This run uses the IHP SG13G2 PDK with a modified .lib file. The gates' delay, capacitance and power values were changed, so the results differ from those of the original IHP SG13G2. The other PDK files (.lef, .gds, wire RC) are unchanged.

===== src/rtl/logic_gate_pipe.sv =====
// Pipelined WIDTH-bit bitwise logic unit with selectable gate and an operand-equality counter.
// Latency STAGES cycles; one global advance enable, so a stalled output freezes every stage and drops in_ready.
module logic_gate_pipe #(
    parameter int WIDTH  = 8,
    parameter int STAGES = 2,
    parameter int CNT_W  = 16
) (
    input  logic             clk,
    input  logic             rst_n,
    input  logic             in_valid,
    output logic             in_ready,
    input  logic [WIDTH-1:0] in_a,
    input  logic [WIDTH-1:0] in_b,
    input  logic [2:0]       in_op,
    output logic             out_valid,
    input  logic             out_ready,
    output logic [WIDTH-1:0] out_y,
    output logic             out_match,
    input  logic             clear_cnt,
    output logic [CNT_W-1:0] match_count
);

    localparam logic [2:0] OP_AND  = 3'd0;
    localparam logic [2:0] OP_OR   = 3'd1;
    localparam logic [2:0] OP_XOR  = 3'd2;
    localparam logic [2:0] OP_XNOR = 3'd3;
    localparam logic [2:0] OP_NAND = 3'd4;
    localparam logic [2:0] OP_NOR  = 3'd5;
    localparam logic [2:0] OP_PASS = 3'd6;

    localparam logic [CNT_W-1:0] CNT_ONE = CNT_W'(1);
    localparam logic [CNT_W-1:0] CNT_MAX = {CNT_W{1'b1}};

    logic             w_en;
    logic [WIDTH-1:0] w_y;
    logic             w_match;
    logic             w_out_xfer;

    logic             r_vld   [STAGES];
    logic [WIDTH-1:0] r_y     [STAGES];
    logic             r_match [STAGES];
    logic [CNT_W-1:0] r_cnt;

    // A bubble at the output never blocks, so the pipe only stalls on a real held beat.
    assign w_en       = !out_valid || out_ready;
    assign in_ready   = w_en;
    assign w_out_xfer = out_valid && out_ready;

    always_comb begin
        w_y = '0;
        case (in_op)
            OP_AND:  w_y = in_a & in_b;
            OP_OR:   w_y = in_a | in_b;
            OP_XOR:  w_y = in_a ^ in_b;
            OP_XNOR: w_y = ~(in_a ^ in_b);
            OP_NAND: w_y = ~(in_a & in_b);
            OP_NOR:  w_y = ~(in_a | in_b);
            OP_PASS: w_y = in_a;
            default: w_y = ~in_a;
        endcase
    end

    assign w_match = &(~(in_a ^ in_b));

    always_ff @(posedge clk or negedge rst_n) begin
        if (!rst_n) begin
            for (int s = 0; s < STAGES; s++) begin
                r_vld[s]   <= 1'b0;
                r_y[s]     <= '0;
                r_match[s] <= 1'b0;
            end
        end else if (w_en) begin
            r_vld[0]   <= in_valid;
            r_y[0]     <= w_y;
            r_match[0] <= w_match;
            for (int s = 1; s < STAGES; s++) begin
                r_vld[s]   <= r_vld[s-1];
                r_y[s]     <= r_y[s-1];
                r_match[s] <= r_match[s-1];
            end
        end
    end

    assign out_valid = r_vld[STAGES-1];
    assign out_y     = r_y[STAGES-1];
    assign out_match = r_match[STAGES-1];

    // Clear takes priority over a same-cycle matching delivery.
    always_ff @(posedge clk or negedge rst_n) begin
        if (!rst_n) begin
            r_cnt <= '0;
        end else if (clear_cnt) begin
            r_cnt <= '0;
        end else if (w_out_xfer && out_match && (r_cnt != CNT_MAX)) begin
            r_cnt <= r_cnt + CNT_ONE;
        end
    end

    assign match_count = r_cnt;

endmodule

===== config.mk =====
export PLATFORM = ihp-sg13g2
export DESIGN_NAME = logic_gate_pipe
export DESIGN_NICKNAME = d
export VERILOG_FILES = /design/src/rtl/logic_gate_pipe.sv
export SDC_FILE = /design/constraint.sdc
export NUM_CORES = 1
export LEC_CHECK = 0
export ABC_AREA = 1
export BUFFER_PORTS_ARGS = -buffer_cell sg13g2_buf_4
export CORE_MARGIN = 22
export CORE_UTILIZATION = 50
export CTS_CLUSTER_DIAMETER = 150
export DETAILED_ROUTE_END_ITERATION = 10
export LIB_FILES = /design/modified/sg13g2_stdcell_typ_1p20V_25C.lib
export PLACE_DENSITY = 0.74
export SYNTH_ARGS = -nofsm -noshare
export SYNTH_HDL_FRONTEND = slang
export SYNTH_SLANG_ARGS = --single-unit

===== constraint.sdc =====
create_clock -name clk -period 4.78 [get_ports clk]
set_input_delay 0.956 -clock clk [delete_from_list [all_inputs] [get_ports clk]]
set_output_delay 0.956 -clock clk [all_outputs]
set_load 0.03 [all_outputs]

===== ihp-sg13g2_excerpts/config.mk =====
# Excerpt of ihp-sg13g2/config.mk
# The design's config.mk overrides what is set with ?=.
export DONT_USE_CELLS += \
sg13g2_lgcp_1 \
sg13g2_sighold \
sg13g2_slgcp_1 \
sg13g2_dfrbp_2
export MIN_ROUTING_LAYER    ?= Metal2
export MAX_ROUTING_LAYER    ?= Metal5

===== ihp-sg13g2_excerpts/tech.lef =====
# Excerpt of ihp-sg13g2/lef/sg13g2_tech.lef
LAYER Metal1
  TYPE ROUTING ;
  DIRECTION HORIZONTAL ;
  PITCH 0.42 ;
  WIDTH 0.16 ;
END Metal1
LAYER Metal2
  TYPE ROUTING ;
  DIRECTION VERTICAL ;
  PITCH 0.48 ;
  WIDTH 0.20 ;
END Metal2
LAYER Metal3
  TYPE ROUTING ;
  DIRECTION HORIZONTAL ;
  PITCH 0.42 ;
  WIDTH 0.20 ;
END Metal3
LAYER Metal4
  TYPE ROUTING ;
  DIRECTION VERTICAL ;
  PITCH 0.48 ;
  WIDTH 0.20 ;
END Metal4
LAYER Metal5
  TYPE ROUTING ;
  DIRECTION HORIZONTAL ;
  PITCH 0.42 ;
  WIDTH 0.20 ;
END Metal5
# Excerpt of ihp-sg13g2/lef/sg13g2_stdcell.lef
SITE CoreSite
  CLASS CORE ;
  SIZE 0.48 BY 3.78 ;
END CoreSite

===== ihp-sg13g2_excerpts/setRC.tcl =====
# Excerpt of ihp-sg13g2/setRC.tcl
# kohm/um and pF/um, for estimates until the routed wires are extracted.
set_layer_rc -layer Metal2 -resistance 2.53519E-03 -capacitance 1.69121E-04
set_layer_rc -layer Metal3 -resistance 1.54329E-03 -capacitance 1.82832E-04
set_layer_rc -layer Metal4 -resistance 6.31424E-04 -capacitance 1.66454E-04
set_layer_rc -layer Metal5 -resistance 6.84051E-04 -capacitance 8.57431E-05
set_wire_rc -signal -resistance 2.07259E-03 -capacitance 1.73072E-04
set_wire_rc -clock -resistance 2.48603E-03 -capacitance 1.44812E-04

===== ihp-sg13g2_excerpts/modified/cells.lib =====
/* modified .lib: these are not the original PDK's values */
/* Excerpt of the modified library that the flow read. It holds, for a selection of cell families,
   the type with the most instances after synthesis (run 1). It also covers part of the worst setup
   path after synthesis (run 1). Some of that path's arcs have their delay table, with only the
   index points near the path's slews and loads. Further tables are examples, with their first few
   index points only. Other cells, attributes and tables are omitted. */
/* /design/modified/sg13g2_stdcell_typ_1p20V_25C.lib (modified) */
library (sg13g2_stdcell_typ_1p20V_25C) {
  delay_model : table_lookup;
  capacitive_load_unit (1,pf);
  leakage_power_unit : "1pW";
  time_unit : "1ns";
  voltage_unit : "1V";
  nom_voltage : 1.2;
  power_lut_template (POWER_7x7ds1) {
    variable_1 : input_transition_time;
    variable_2 : total_output_net_capacitance;
  }
  lu_table_template (TIMING_DELAY_7x7ds1) {
    variable_1 : input_net_transition;
    variable_2 : total_output_net_capacitance;
  }
  power_lut_template (passive_POWER_7x1ds1) {
    variable_1 : input_transition_time;
  }
  cell (sg13g2_a21oi_1) {
    area : 9.072;
    cell_leakage_power : 275.89;
    pin (Y) {
      direction : "output";
      function : "!((A1*A2)+B1)";
      timing () {
        related_pin : "A1";
        timing_sense : negative_unate;
        timing_type : combinational;
        cell_rise (TIMING_DELAY_7x7ds1) {
          index_1 ("0.0186, 0.0966, 0.174");
          index_2 ("0.001, 0.0234");
          values ( \
            "0.0717726, 0.273416", \
            "0.111151, 0.323078", \
            "0.132707, 0.364832" \
          );
        }
      }
    }
    pin (A1) {
      direction : "input";
      capacitance : 0.00277281;
      rise_capacitance : 0.00274705;
      fall_capacitance : 0.00279857;
    }
    pin (A2) {
      direction : "input";
      capacitance : 0.00280553;
      rise_capacitance : 0.00284815;
      fall_capacitance : 0.00276291;
    }
    pin (B1) {
      direction : "input";
      capacitance : 0.00264803;
      rise_capacitance : 0.0027129;
      fall_capacitance : 0.00258317;
    }
  }
  cell (sg13g2_and2_1) {
    area : 9.072;
    cell_leakage_power : 233.937;
    pin (X) {
      direction : "output";
      function : "(A*B)";
      timing () {
        related_pin : "A";
        timing_sense : positive_unate;
        timing_type : combinational;
        cell_rise (TIMING_DELAY_7x7ds1) {
          index_1 ("0.0186, 0.0966, 0.174");
          index_2 ("0.001, 0.0234, 0.039");
          values ( \
            "0.110717, 0.225587, 0.298571", \
            "0.164474, 0.280969, 0.353826", \
            "0.19975, 0.317626, 0.39086" \
          );
        }
      }
    }
    pin (A) {
      direction : "input";
      capacitance : 0.00239001;
      rise_capacitance : 0.00239171;
      fall_capacitance : 0.0023883;
    }
    pin (B) {
      direction : "input";
      capacitance : 0.00238395;
      rise_capacitance : 0.00243413;
      fall_capacitance : 0.00233378;
    }
  }
  cell (sg13g2_buf_1) {
    area : 7.2576;
    cell_leakage_power : 202.983;
    pin (X) {
      direction : "output";
      function : "A";
      timing () {
        related_pin : "A";
        timing_sense : positive_unate;
        timing_type : combinational;
        cell_rise (TIMING_DELAY_7x7ds1) {
          index_1 ("0.0186, 0.0966");
          index_2 ("0.001, 0.0234");
          values ( \
            "0.0621261, 0.144144", \
            "0.103718, 0.186535" \
          );
        }
      }
    }
    pin (A) {
      direction : "input";
      capacitance : 0.00228602;
      rise_capacitance : 0.00231566;
      fall_capacitance : 0.00225639;
    }
  }
  cell (sg13g2_dfrbpq_1) {
    area : 48.9888;
    cell_leakage_power : 1087.4;
    pin (Q) {
      direction : "output";
      function : "IQ";
      timing () {
        related_pin : "CLK";
        timing_sense : non_unate;
        timing_type : rising_edge;
        cell_rise (TIMING_DELAY_7x7ds1) {
          index_1 ("0.0186, 0.0966");
          index_2 ("0.001, 0.0234, 0.039");
          values ( \
            "0.151623, 0.214909, 0.256926", \
            "0.188067, 0.251911, 0.29404" \
          );
        }
      }
    }
    pin (CLK) {
      direction : "input";
      capacitance : 0.00254811;
      rise_capacitance : 0.0027318;
      fall_capacitance : 0.00233379;
      internal_power () {
        rise_power (passive_POWER_7x1ds1) {
          index_1 ("0.0186, 0.0966");
          values ( \
            "0.0058548, 0.00565007" \
          );
        }
      }
    }
    pin (D) {
      direction : "input";
      capacitance : 0.00130605;
      rise_capacitance : 0.00129677;
      fall_capacitance : 0.00131534;
    }
    pin (RESET_B) {
      direction : "input";
      capacitance : 0.00467973;
      rise_capacitance : 0.00468886;
      fall_capacitance : 0.00467211;
    }
    ff (IQ,IQN) {
      clear : "RESET_B'";
      clocked_on : "CLK";
      next_state : "D";
    }
  }
  cell (sg13g2_inv_1) {
    area : 5.4432;
    cell_leakage_power : 120.336;
    pin (Y) {
      direction : "output";
      function : "!(A)";
      timing () {
        related_pin : "A";
        timing_sense : negative_unate;
        timing_type : combinational;
        cell_fall (TIMING_DELAY_7x7ds1) {
          index_1 ("0.0186, 0.0966");
          index_2 ("0.0234, 0.039");
          values ( \
            "0.0692623, 0.102344", \
            "0.113136, 0.149263" \
          );
        }
      }
    }
    pin (A) {
      direction : "input";
      capacitance : 0.00318287;
      rise_capacitance : 0.00324031;
      fall_capacitance : 0.00312544;
    }
  }
  cell (sg13g2_mux2_1) {
    area : 18.144;
    cell_leakage_power : 440.947;
    pin (X) {
      direction : "output";
      function : "(!S*A0)+(S*A1)";
      timing () {
        related_pin : "A0";
        timing_sense : positive_unate;
        timing_type : combinational;
        cell_rise (TIMING_DELAY_7x7ds1) {
          index_1 ("0.0186, 0.0966");
          index_2 ("0.001, 0.0234");
          values ( \
            "0.0723191, 0.136964", \
            "0.104828, 0.169777" \
          );
        }
      }
    }
    pin (A0) {
      direction : "input";
      capacitance : 0.00308641;
      rise_capacitance : 0.00313354;
      fall_capacitance : 0.00303927;
    }
    pin (A1) {
      direction : "input";
      capacitance : 0.00320192;
      rise_capacitance : 0.00324886;
      fall_capacitance : 0.00315498;
    }
    pin (S) {
      direction : "input";
      capacitance : 0.00560584;
      rise_capacitance : 0.00565721;
      fall_capacitance : 0.00555447;
    }
  }
  cell (sg13g2_nand2_1) {
    area : 7.2576;
    cell_leakage_power : 160.054;
    pin (Y) {
      direction : "output";
      function : "!(A*B)";
      timing () {
        related_pin : "A";
        timing_sense : negative_unate;
        timing_type : combinational;
        cell_rise (TIMING_DELAY_7x7ds1) {
          index_1 ("0.0186, 0.0966, 0.174");
          index_2 ("0.001, 0.0234, 0.039");
          values ( \
            "0.0336226, 0.128553, 0.192542", \
            "0.0646843, 0.191679, 0.257951", \
            "0.0801854, 0.241696, 0.315882" \
          );
        }
      }
    }
    pin (A) {
      direction : "input";
      capacitance : 0.00242418;
      rise_capacitance : 0.00245922;
      fall_capacitance : 0.00238914;
    }
    pin (B) {
      direction : "input";
      capacitance : 0.00250162;
      rise_capacitance : 0.00260067;
      fall_capacitance : 0.00240257;
    }
  }
  cell (sg13g2_nor2_1) {
    area : 7.2576;
    cell_leakage_power : 121.068;
    pin (Y) {
      direction : "output";
      function : "!(A+B)";
      timing () {
        related_pin : "A";
        timing_sense : negative_unate;
        timing_type : combinational;
        cell_rise (TIMING_DELAY_7x7ds1) {
          index_1 ("0.0186, 0.0966, 0.174");
          index_2 ("0.001, 0.0234");
          values ( \
            "0.0381726, 0.157354", \
            "0.0597056, 0.185676", \
            "0.0714059, 0.210388" \
          );
        }
      }
      internal_power () {
        related_pin : "B";
        rise_power (POWER_7x7ds1) {
          index_1 ("0.0186, 0.0966, 0.174");
          index_2 ("0.001, 0.0234, 0.039");
          values ( \
            "0.00128822, 0.00152917, 0.00153061", \
            "0.00124011, 0.00138309, 0.00140357", \
            "0.00132898, 0.00137033, 0.00138131" \
          );
        }
      }
    }
    pin (A) {
      direction : "input";
      capacitance : 0.00282783;
      rise_capacitance : 0.00280133;
      fall_capacitance : 0.00285434;
    }
    pin (B) {
      direction : "input";
      capacitance : 0.00271473;
      rise_capacitance : 0.00278328;
      fall_capacitance : 0.00264617;
    }
  }
  cell (sg13g2_o21ai_1) {
    area : 9.072;
    cell_leakage_power : 229.218;
    pin (Y) {
      direction : "output";
      function : "!((A1+A2)*B1)";
      timing () {
        related_pin : "A1";
        timing_sense : negative_unate;
        timing_type : combinational;
        cell_rise (TIMING_DELAY_7x7ds1) {
          index_1 ("0.0186, 0.0966");
          index_2 ("0.001, 0.0234");
          values ( \
            "0.0782046, 0.261644", \
            "0.111558, 0.299557" \
          );
        }
      }
      internal_power () {
        related_pin : "B1";
        rise_power (POWER_7x7ds1) {
          index_1 ("0.0186, 0.0966");
          index_2 ("0.001, 0.0234");
          values ( \
            "0.00134639, 0.00175468", \
            "0.00122446, 0.00156704" \
          );
        }
      }
    }
    pin (A1) {
      direction : "input";
      capacitance : 0.00289953;
      rise_capacitance : 0.00297919;
      fall_capacitance : 0.00281987;
    }
    pin (A2) {
      direction : "input";
      capacitance : 0.00287292;
      rise_capacitance : 0.00303368;
      fall_capacitance : 0.00271215;
    }
    pin (B1) {
      direction : "input";
      capacitance : 0.00276028;
      rise_capacitance : 0.00283767;
      fall_capacitance : 0.00268289;
    }
  }
}

(results with the modified .lib)
# Use of the excerpt's cells after synthesis (run 1)
# synth_cell_usage
cell,n,area_um2
nor2_1,78,566.1
dfrbpq_1,36,1763.6
inv_1,27,147.0
nand2_1,26,188.7
o21ai_1,25,226.8
a21oi_1,19,172.4
buf_1,16,116.1
mux2_1,10,181.4
and2_1,8,72.6
other types (11),66,696.7
total,311,4131.4

# Worst setup path after synthesis (run 1), arc by arc
# No wires, ideal clock.
# synth_launch
path_kind,input port to output port
input_arrival_ns,0.9560
# synth_arcs
cell,pins,edge_in_out,in_slew_ns,output_load_pF,cell_delay_ns,t_out_ns
nor2_1,A->Y,fall->rise,0.0000,0.0056,0.0570,1.0130
inv_1,A->Y,rise->fall,0.0610,0.0323,0.1130,1.1259
# synth_capture
arrival_time_ns,1.1259
t_required_ns,3.8240
slack_ns,2.6981

(results with the modified .lib)
==> impl_metrics.toml, run 1 <==
[clocking]
insertion_delay_ns = 0.28
cts_buffer_depth = 2
cts.sinks = 36
path_clk_slew_ns = 0.05
cts_setup_buffers = 0
tritoncts = "done"
cts_resized = 0
htreeDepth = 3
holdBufCountCts = 0
root_buffer = "buf_4"
cts_made_buffers = 9

[floorplanning]
die-width_microns = 134.9
nWellTaps = 0
core_sq_mm = 0.007887
die_area_sq_mm = 0.01820
fp-row-count = 23
die_height_microns = 134.9
ios = 51
initial_utilization_pct = 52.38

[synthesis]
ys_warn_count = 1
synth_area_sq_mm = 0.004131
syn_area_per_cell_sq_um = 13.28
yosysSeqAreaShare_pct = 42.69
netlist-cell-type-count = 20
ys_ff_latch = 36
synth_cells = 311
synth_fp_nets = 335

[sta]
drv_fanout = 0
setup_viol = 0
hold_slack_ns = 0.2939
maxSlewHeadroom_pct = 78.80
finalWorstSetupSlack_ns = 2.432
finalCritPeriodShare_pct = 49.11
drv_slew = 0
min_period_ns = 2.348
tns_ns = 0
fmax_ghz = 0.4260
tightest_slew_ns = 0.5316
skew_ns = 0.002988
rsz0062_at_grt = "no"
finalHoldViolCount = 0

[drt]
viasPerCell = 5.745
drt_pre_antenna_iters = 4
wl_metal4_microns = 230
drt-metal2-wl_microns = 3996
drt_iter0_drc = 103
drt-wirelength-per-cell_microns = 21.20
ant_nets = 0
wl_metal3_microns = 3659
num_vias = 2137
wirelength_microns = 7886
drc = 0

[job]
max-cap-violations = 0

[grt]
track_usage_pct = 6.167
grt_pass1_wl_microns = 12420
grt-ovfl-total = 0
antenna_found_initial = 0
grt_pass1_vias = 2122
grt_max_degree = 9

[place]
place_congestion = 0.5096
portBuffers = 50
pre_cts_ws_ns = 2.429
place_hpwl_microns = 6227

[hold_path]
hold_class = "reg2reg"
holdPathStages = 2
hold_path_end = "out_valid"
worst_hold_startpoint = "r_vld[1]"

[setup_path]
critPathCaptureType = "output port"
cp_data_required_time_ns = 3.82
cp_max_fo = 5
critPathKind = "in2out"
reg2reg_to = "match_count[14]"
startpoint_type = "input port"
r2r_slack_ns = 2.73
worst_ep_arrival_time_ns = 1.39
r2r_cells = 13
r2r_start = "match_count[0]"

[power_and_ir_drop]
irDropWorstVdd_mv = 0.7496
switching_share_pct = 31.21
p_int_uw = 354.4
seqPwrFrac_pct = 50.2
switchingPower_uw = 161.0
clkPwrFrac_pct = 24.9
comb_power_share_pct = 24.9
power.leakage_nw = 391.8
power-per-cell-area_mw_per_mm2 = 103.3

[finish]
area_delta_synth_final_pct = 20.82
num_antenna_cells = 0
fin_util_pct = 63.29
drive_above_1_share_pct = 19.62
layout.nets = 394

[status]
outcome = "finished clean"
[power by group through the flow]
stage | logic (mW) | registers [mW] | clock network, mW
global placement | 0.128 | 0.262 | 0
finish | 0.129 | 0.259 | 0.128
global route | 0.143 | 0.263 | 0.143
CTS | 0.131 | 0.260 | 0.133
floorplan | 0.0687 | 0.267 | 0
detailed placement | 0.131 | 0.262 | 0
[worst max path at each step]
stage	start	end	slack [ns]	cells after the start
floorplan	out_ready	in_ready	2.70	2
global placement	out_ready	in_ready	2.46	4
detailed placement	out_ready	in_ready	2.43	4
CTS	out_ready	in_ready	2.43	4
global route	out_ready	in_ready	2.40	4
finish	out_ready	in_ready	2.43	4
[per-layer routing]
metal,part of all wire [%],global-route usage [%],up-vias
Metal1,-,-,1172
Metal2,51,15.23,929
Metal3,46,10.07,36
Metal4,2.9,0,0
Metal5,0,0,-
[stage by stage]
step	std cells	cell area (sq um)	total power [mW]
5_1_grt	372	4991	0.5501
2_1_floorplan	311	4131	0.3360
6_report	372	4991	0.5158
3_5_place_dp	359	4824	0.3930
3_3_place_gp	359	4824	0.3905
4_1_cts	372	4991	0.5242
[cell usage after synthesis, drive strengths merged]
| master | n | share of area [%] |
|---|---|---|
| nor3 | 37 | 8.1 |
| dfrbpq | 36 | 43 |
| mux2 | 10 | 4.4 |
| nor2b | 5 | 1.3 |
| nand3 | 3 | 0.66 |
| nor4 | 14 | 4.7 |
| inv | 28 | 3.7 |
| o21ai | 25 | 5.5 |
| buf | 18 | 3.6 |
| and3 | 1 | 0.31 |
| and2 | 8 | 1.8 |
| nand2 | 29 | 5.4 |
| nor2 | 78 | 14 |
| a21oi | 19 | 4.2 |
[sequential cells by signal (all words and copies together), names as in the netlist]
signal,count
out_y,8
out_match,1
r_vld,1
match_count,16
out_valid,1
r_y,8
r_match,1
[layout by cell type (no fill, tap or decap)]
| master | netlist | layout |
|---|---|---|
| nor2_1 | 78 | 78 |
| buf_4 | 0 | 59 |
| nor3_1 | 37 | 37 |
| dfrbpq_1 | 36 | 36 |
| inv_1 | 27 | 27 |
| nand2_1 | 26 | 26 |
| o21ai_1 | 25 | 25 |
| a21oi_1 | 19 | 19 |
| buf_1 | 16 | 16 |
| nor4_1 | 10 | 10 |
| mux2_1 | 10 | 10 |
| and2_1 | 8 | 8 |
| nor4_2 | 4 | 4 |
| buf_2 | 1 | 4 |
| nand2_2 | 3 | 3 |
| nand3_1 | 3 | 3 |
| nor2b_1 | 3 | 3 |
| nor2b_2 | 2 | 2 |
| inv_2 | 1 | 1 |
| and3_1 | 1 | 1 |
[final cells by class]
class | count | area, sq um
clock buffers | 13 | 166.9
fillers | 430 | 2896
inverters | 28 | 154.2
multi-input cells | 229 | 2065
flip-flops and latches | 36 | 1764
repair buffers | 66 | 841.9
[critical path, stage by stage]
cell and delay [ns]:
buf_4 0.07, nor2_1 0.16, inv_1 0.08, buf_4 0.13
[kinds of logic after synthesis]
group	Yosys count	share of synthesized area (%)
AO/OA/AOI/OAI	44	9.662
buffers and inverters	46	7.334
flip-flops	36	42.69
multiplexers	10	4.392
AND/OR/NAND/NOR	175	35.92
No activity file was read; power rests on OpenSTA's default activity.
==> run 2: changes to the inputs <==
==> constraint.sdc (replaced) <==
create_clock -name clk -period 2.33 [get_ports clk]
set_input_delay 0.466 -clock clk [delete_from_list [all_inputs] [get_ports clk]]
set_output_delay 0.466 -clock clk [all_outputs]
set_load 0.03 [all_outputs]
(results with the modified .lib)
==> run 2 against run 1 <==
Against the previous run: clock skew up 0.0027 ns; hold slack improved by 0.0025 ns; critical path depth is 9 higher; sequential power up 110%.
==> impl_metrics.toml, run 2 (synthesis gave the netlist of run 1 again) <==
[job]
max-cap-violations = 0

[hold_path]
holdPathStages = 2
hold_class = "reg2reg"

[place]
place_congestion = 0.5125
portBuffers = 50
place_hpwl_microns = 6683

[setup_path]
cp_common_cell = "nor4_2"
cp_max_fo = 8
r2r_cells = 13
path_cells = "nand2_2 > nor4_2 > inv_2 > nor4_2 > nand2_2 > nor4_2 > nand2_2 > nor4_2 > nor2b_2 > buf_1 > buf_1 > nor3_1 > nor2_1"
cp_num_buf_inv = 3
critPathCaptureType = "flip-flop"
cp_data_required_time_ns = 2.51
slowest_delay_ns = 0.23
cpMaxStageDelayCell = "dfrbpq_1"
worst_ep_arrival_time_ns = 2.28
critPathKind = "reg2reg"
cp.depth = 13
cp_top_family = "simple AND/OR/NAND/NOR gates"
startpoint_type = "flip-flop"

[sta]
min_period_ns = 2.104
rsz0062_at_grt = "no"
tightest_slew_ns = 0.5445
setup_viol = 0
drv_slew = 0
finalCritPeriodShare_pct = 90.31
drv_fanout = 0
finalHoldViolCount = 0
tns_ns = 0
fmax_ghz = 0.4752
maxSlewHeadroom_pct = 78.29
skew_ns = 0.005688

[power_and_ir_drop]
power_mw = 1.071
power-per-cell-area_mw_per_mm2 = 214.6
clkPwrFrac_pct = 25.4
comb_power_share_pct = 25.0
seqPwrFrac_pct = 49.6
switchingPower_uw = 343.8
power.leakage_nw = 385.1
irDropWorstVdd_mv = 1.366
p_int_uw = 727.2
switching_share_pct = 32.09

[floorplanning]
nWellTaps = 0
fp-row-count = 23
die_height_microns = 134.9
initial_utilization_pct = 52.38
die-width_microns = 134.9
ios = 51
die_area_sq_mm = 0.01820
core_sq_mm = 0.007887

[drt]
num_vias = 2234
viasPerCell = 6.005
drc = 0
drt-wirelength-per-cell_microns = 22.77
drt_pre_antenna_iters = 5
drt_iter0_drc = 134
wirelength_microns = 8471
ant_nets = 0

[clocking]
root_buffer = "buf_4"
cts_buffer_depth = 2
cts_setup_buffers = 0
cts_resized = 0
holdBufCountCts = 0
tritoncts = "done"
insertion_delay_ns = 0.29
htreeDepth = 3
cts_made_buffers = 9
path_clk_slew_ns = 0.05
cts.sinks = 36

[finish]
mostFrequentLayoutCells = "nor2_1 (78), buf_4 (59), nor3_1 (37), dfrbpq_1 (36), inv_1 (27)"
area_delta_synth_final_pct = 20.82
num_antenna_cells = 0
layout.nets = 394
drive_above_1_share_pct = 19.62
fillers = 441
largest_register_ff_count = 16
final_common_cell = "nor2_1"

[grt]
grt-ovfl-total = 0
grt_pass1_wl_microns = 12930
track_usage_pct = 6.542
antenna_found_initial = 0
grt_max_degree = 9
grt_pass1_vias = 2107

[status]
outcome = "finished clean"
[run 2: cell counts in the layout (fill, tap and decap cells not counted)]
Identical to the previous run, type by type.
[run 2: cell type report]
| class | instances | area (sq um) | area share [%] |
|---|---|---|---|
| flip-flops and latches | 36 | 1764 | 35.33 |
| repair buffers | 66 | 841.9 | 16.87 |
| multi-input cells | 229 | 2065 | 41.37 |
| clock buffers | 13 | 166.9 | 3.344 |
| inverters | 28 | 154.2 | 3.090 |
[run 2: layer usage]
metal	part of all wire, %	wire length, microns	vias to the layer above	track usage (%)
Metal2	52	4422	988	16.28
Metal5	0.42	36	-	0
Metal4	2.3	199	6	0
Metal1	-	-	1174	-
Metal3	45	3812	66	10.58
[run 2: path summary, 6_finish.rpt]
check                      slack, ns        endpoint      startpoint
max                             0.23  match_count[1]  match_count[0]
min reg2reg                     0.30       out_valid        r_vld[1]
max in group asynchronous       1.34        out_y[6]           rst_n
min in group asynchronous       0.40         r_y[10]           rst_n
max reg2reg                     0.23  match_count[1]  match_count[0]
min                             0.30       out_valid        r_vld[1]
[run 2: metrics by stage]
step           cells  setup WS, ns  hold WS [ns]  utilization [%]  cell area, sq um
2_1_floorplan    311        0.6072        0.2671                -              4131
3_3_place_gp     359        0.4022        0.2810            61.17              4824
3_5_place_dp     359        0.2480        0.2794            61.17              4824
4_1_cts          372        0.2178        0.2993            63.29              4991
5_1_grt          372       0.01021        0.3063            63.29              4991
6_report         372        0.2258        0.2964            63.29              4991
[run 2: tightest hold or removal path: stages (launching register included)]
cell and delay (ns):
dfrbpq_1 0.18, nor2_1 0.06, inv_1 0.03
[run 2: power groups by stage]
| stage | Sequential (mW) | Clock, mW | Combinational, mW |
|---|---|---|---|
| 6_report | 0.531 | 0.272 | 0.268 |
| 5_1_grt | 0.541 | 0.300 | 0.297 |
| 4_1_cts | 0.533 | 0.279 | 0.273 |
| 3_5_place_dp | 0.539 | 0 | 0.272 |
| 3_3_place_gp | 0.536 | 0 | 0.265 |
| 2_1_floorplan | 0.548 | 0 | 0.141 |
==> run 3: changes to the inputs <==
--- a/config.mk
+++ b/config.mk
@@ -7,6 +7,7 @@
 export LEC_CHECK = 0
 export ABC_AREA = 1
 export BUFFER_PORTS_ARGS = -buffer_cell sg13g2_buf_4
+export CORE_ASPECT_RATIO = 1.5
 export CORE_MARGIN = 22
 export CORE_UTILIZATION = 50
 export CTS_CLUSTER_DIAMETER = 150
(results with the modified .lib)
==> run 3 against run 2 <==
Against the previous run: cell area decreased by 0.15%; sequential cell count did not move; global-route usage fell by 0.49 points; critical endpoint is now match_count[4]; largest cell class unchanged; highest routed layer is now Metal4.
==> impl_metrics.toml, run 3 (synthesis gave the netlist of run 1 again) <==
[clocking]
insertion_delay_ns = 0.29
cts_buffer_depth = 2
tritoncts = "done"
htreeDepth = 3
cts.sinks = 36
path_clk_slew_ns = 0.05
cts_made_buffers = 9
root_buffer = "buf_4"
holdBufCountCts = 0
cts_resized = 0
cts_setup_buffers = 0

[status]
outcome = "finished clean"

[finish]
final_common_cell = "nor2_1"
layout.nets = 393
mostFrequentLayoutCells = "nor2_1 (78), buf_4 (59), nor3_1 (37), dfrbpq_1 (36), inv_1 (27)"
drive_above_1_share_pct = 19.68
num_antenna_cells = 0
largest_register_ff_count = 16
area_delta_synth_final_pct = 20.64

[sta]
tightest_slew_ns = 0.5683
rsz0062_at_grt = "no"
tns_ns = 0
finalCritPeriodShare_pct = 89.76
skew_ns = 0.007039
drv_fanout = 0
maxSlewHeadroom_pct = 77.34
fmax_ghz = 0.4782
hold_slack_ns = 0.2888
finalHoldViolCount = 0
drv_slew = 0
setup_viol = 0
min_period_ns = 2.091

[setup_path]
critPathCaptureType = "flip-flop"
startpoint_type = "flip-flop"
cp_data_required_time_ns = 2.51
worst_ep_arrival_time_ns = 2.27
critPathKind = "reg2reg"
cp_max_fo = 8

[grt]
grt_pass1_wl_microns = 12310
antenna_found_initial = 0
metal4_usage_pct = 0
track_usage_pct = 6.049
grt.metal2_usage_pct = 16.42
grtUsagemetal3_pct = 8.759
busiest_layer = "Metal2"
grt_max_degree = 9
grt-ovfl-total = 0
grt_pass1_vias = 2011

[hold_path]
hold_class = "reg2reg"

[drt]
wl_metal4_microns = 277
drt-metal2-wl_microns = 4213
drc = 0
ant_nets = 0
wirelength_microns = 7761
num_vias = 2144
drt_iter0_drc = 104
wl_metal3_microns = 3271
viasPerCell = 5.779
drt-wirelength-per-cell_microns = 20.92
drt_pre_antenna_iters = 4

[floorplanning]
core_sq_mm = 0.008103
initial_utilization_pct = 50.99
nWellTaps = 0
die-width_microns = 118.2
die_height_microns = 155.3
ios = 51
die_area_sq_mm = 0.01836
fp-row-count = 29

[place]
place_congestion = 0.5316
portBuffers = 50
place_hpwl_microns = 6184

[power_and_ir_drop]
power-per-cell-area_mw_per_mm2 = 213.3
irDropWorstVdd_mv = 2.639
power.leakage_nw = 414.8

[job]
max-cap-violations = 0
run 3: cell count changes in the layout (fill, tap and decap cells not counted):
| cell | change |
|---|---|
| buf_1 | -1 |
run 3: worst max-delay path: stages (launching register included):
cell,delay (ns)
dfrbpq_1,0.23
nand2_2,0.15
nor4_2,0.18
inv_2,0.07
nor4_2,0.13
nand2_2,0.14
nor4_2,0.17
nand2_2,0.17
nor4_2,0.13
nor2b_2,0.06
buf_1,0.17
buf_1,0.22
nor3_1,0.10
nor2_1,0.05
run 3: routing by layer:
layer   vias to the layer above  part of all wire [%]
Metal5                        -                     0
Metal4                        0                   3.6
Metal3                       46                    42
Metal2                      928                    54
Metal1                     1170                     -
run 3: cell type report:
cell class	instances	area, sq um
Sequential cell	36	1764
Clock buffer	13	166.9
Timing Repair Buffer	65	834.6
Fill cell	461	3119
Inverter	28	154.2
Multi-Input combinational cell	229	2065
run 3: final timing paths:
kind | start | endpoint | slack, ns | cells after the start
min reg2reg | r_vld[1] | out_valid | 0.29 | 2
max reg2reg | match_count[0] | match_count[4] | 0.24 | 13
max | match_count[0] | match_count[4] | 0.24 | 13
min in group asynchronous | rst_n | match_count[7] | 0.41 | 1
min | r_vld[1] | out_valid | 0.29 | 2
max in group asynchronous | rst_n | match_count[13] | 1.26 | 3
run 3: where the power goes:
part / total, mW / internal (mW) / switching, mW
sequential: 0.532 / 0.493 / 0.0393
clock: 0.268 / 0.133 / 0.134
combinational: 0.263 / 0.101 / 0.162
run 3: per-stage QoR:
stage	cell area [sq um]	utilization, %	worst slack, ns	cells	total power, mW
CTS	4984	61.51	0.2437	371	1.074
global placement	4817	59.45	0.3518	358	0.8009
finish	4984	61.51	0.2386	371	1.063
detailed placement	4817	59.45	0.2594	358	0.8056
floorplan	4131	-	0.6072	311	0.6893
global route	4984	61.51	0.01499	371	1.128
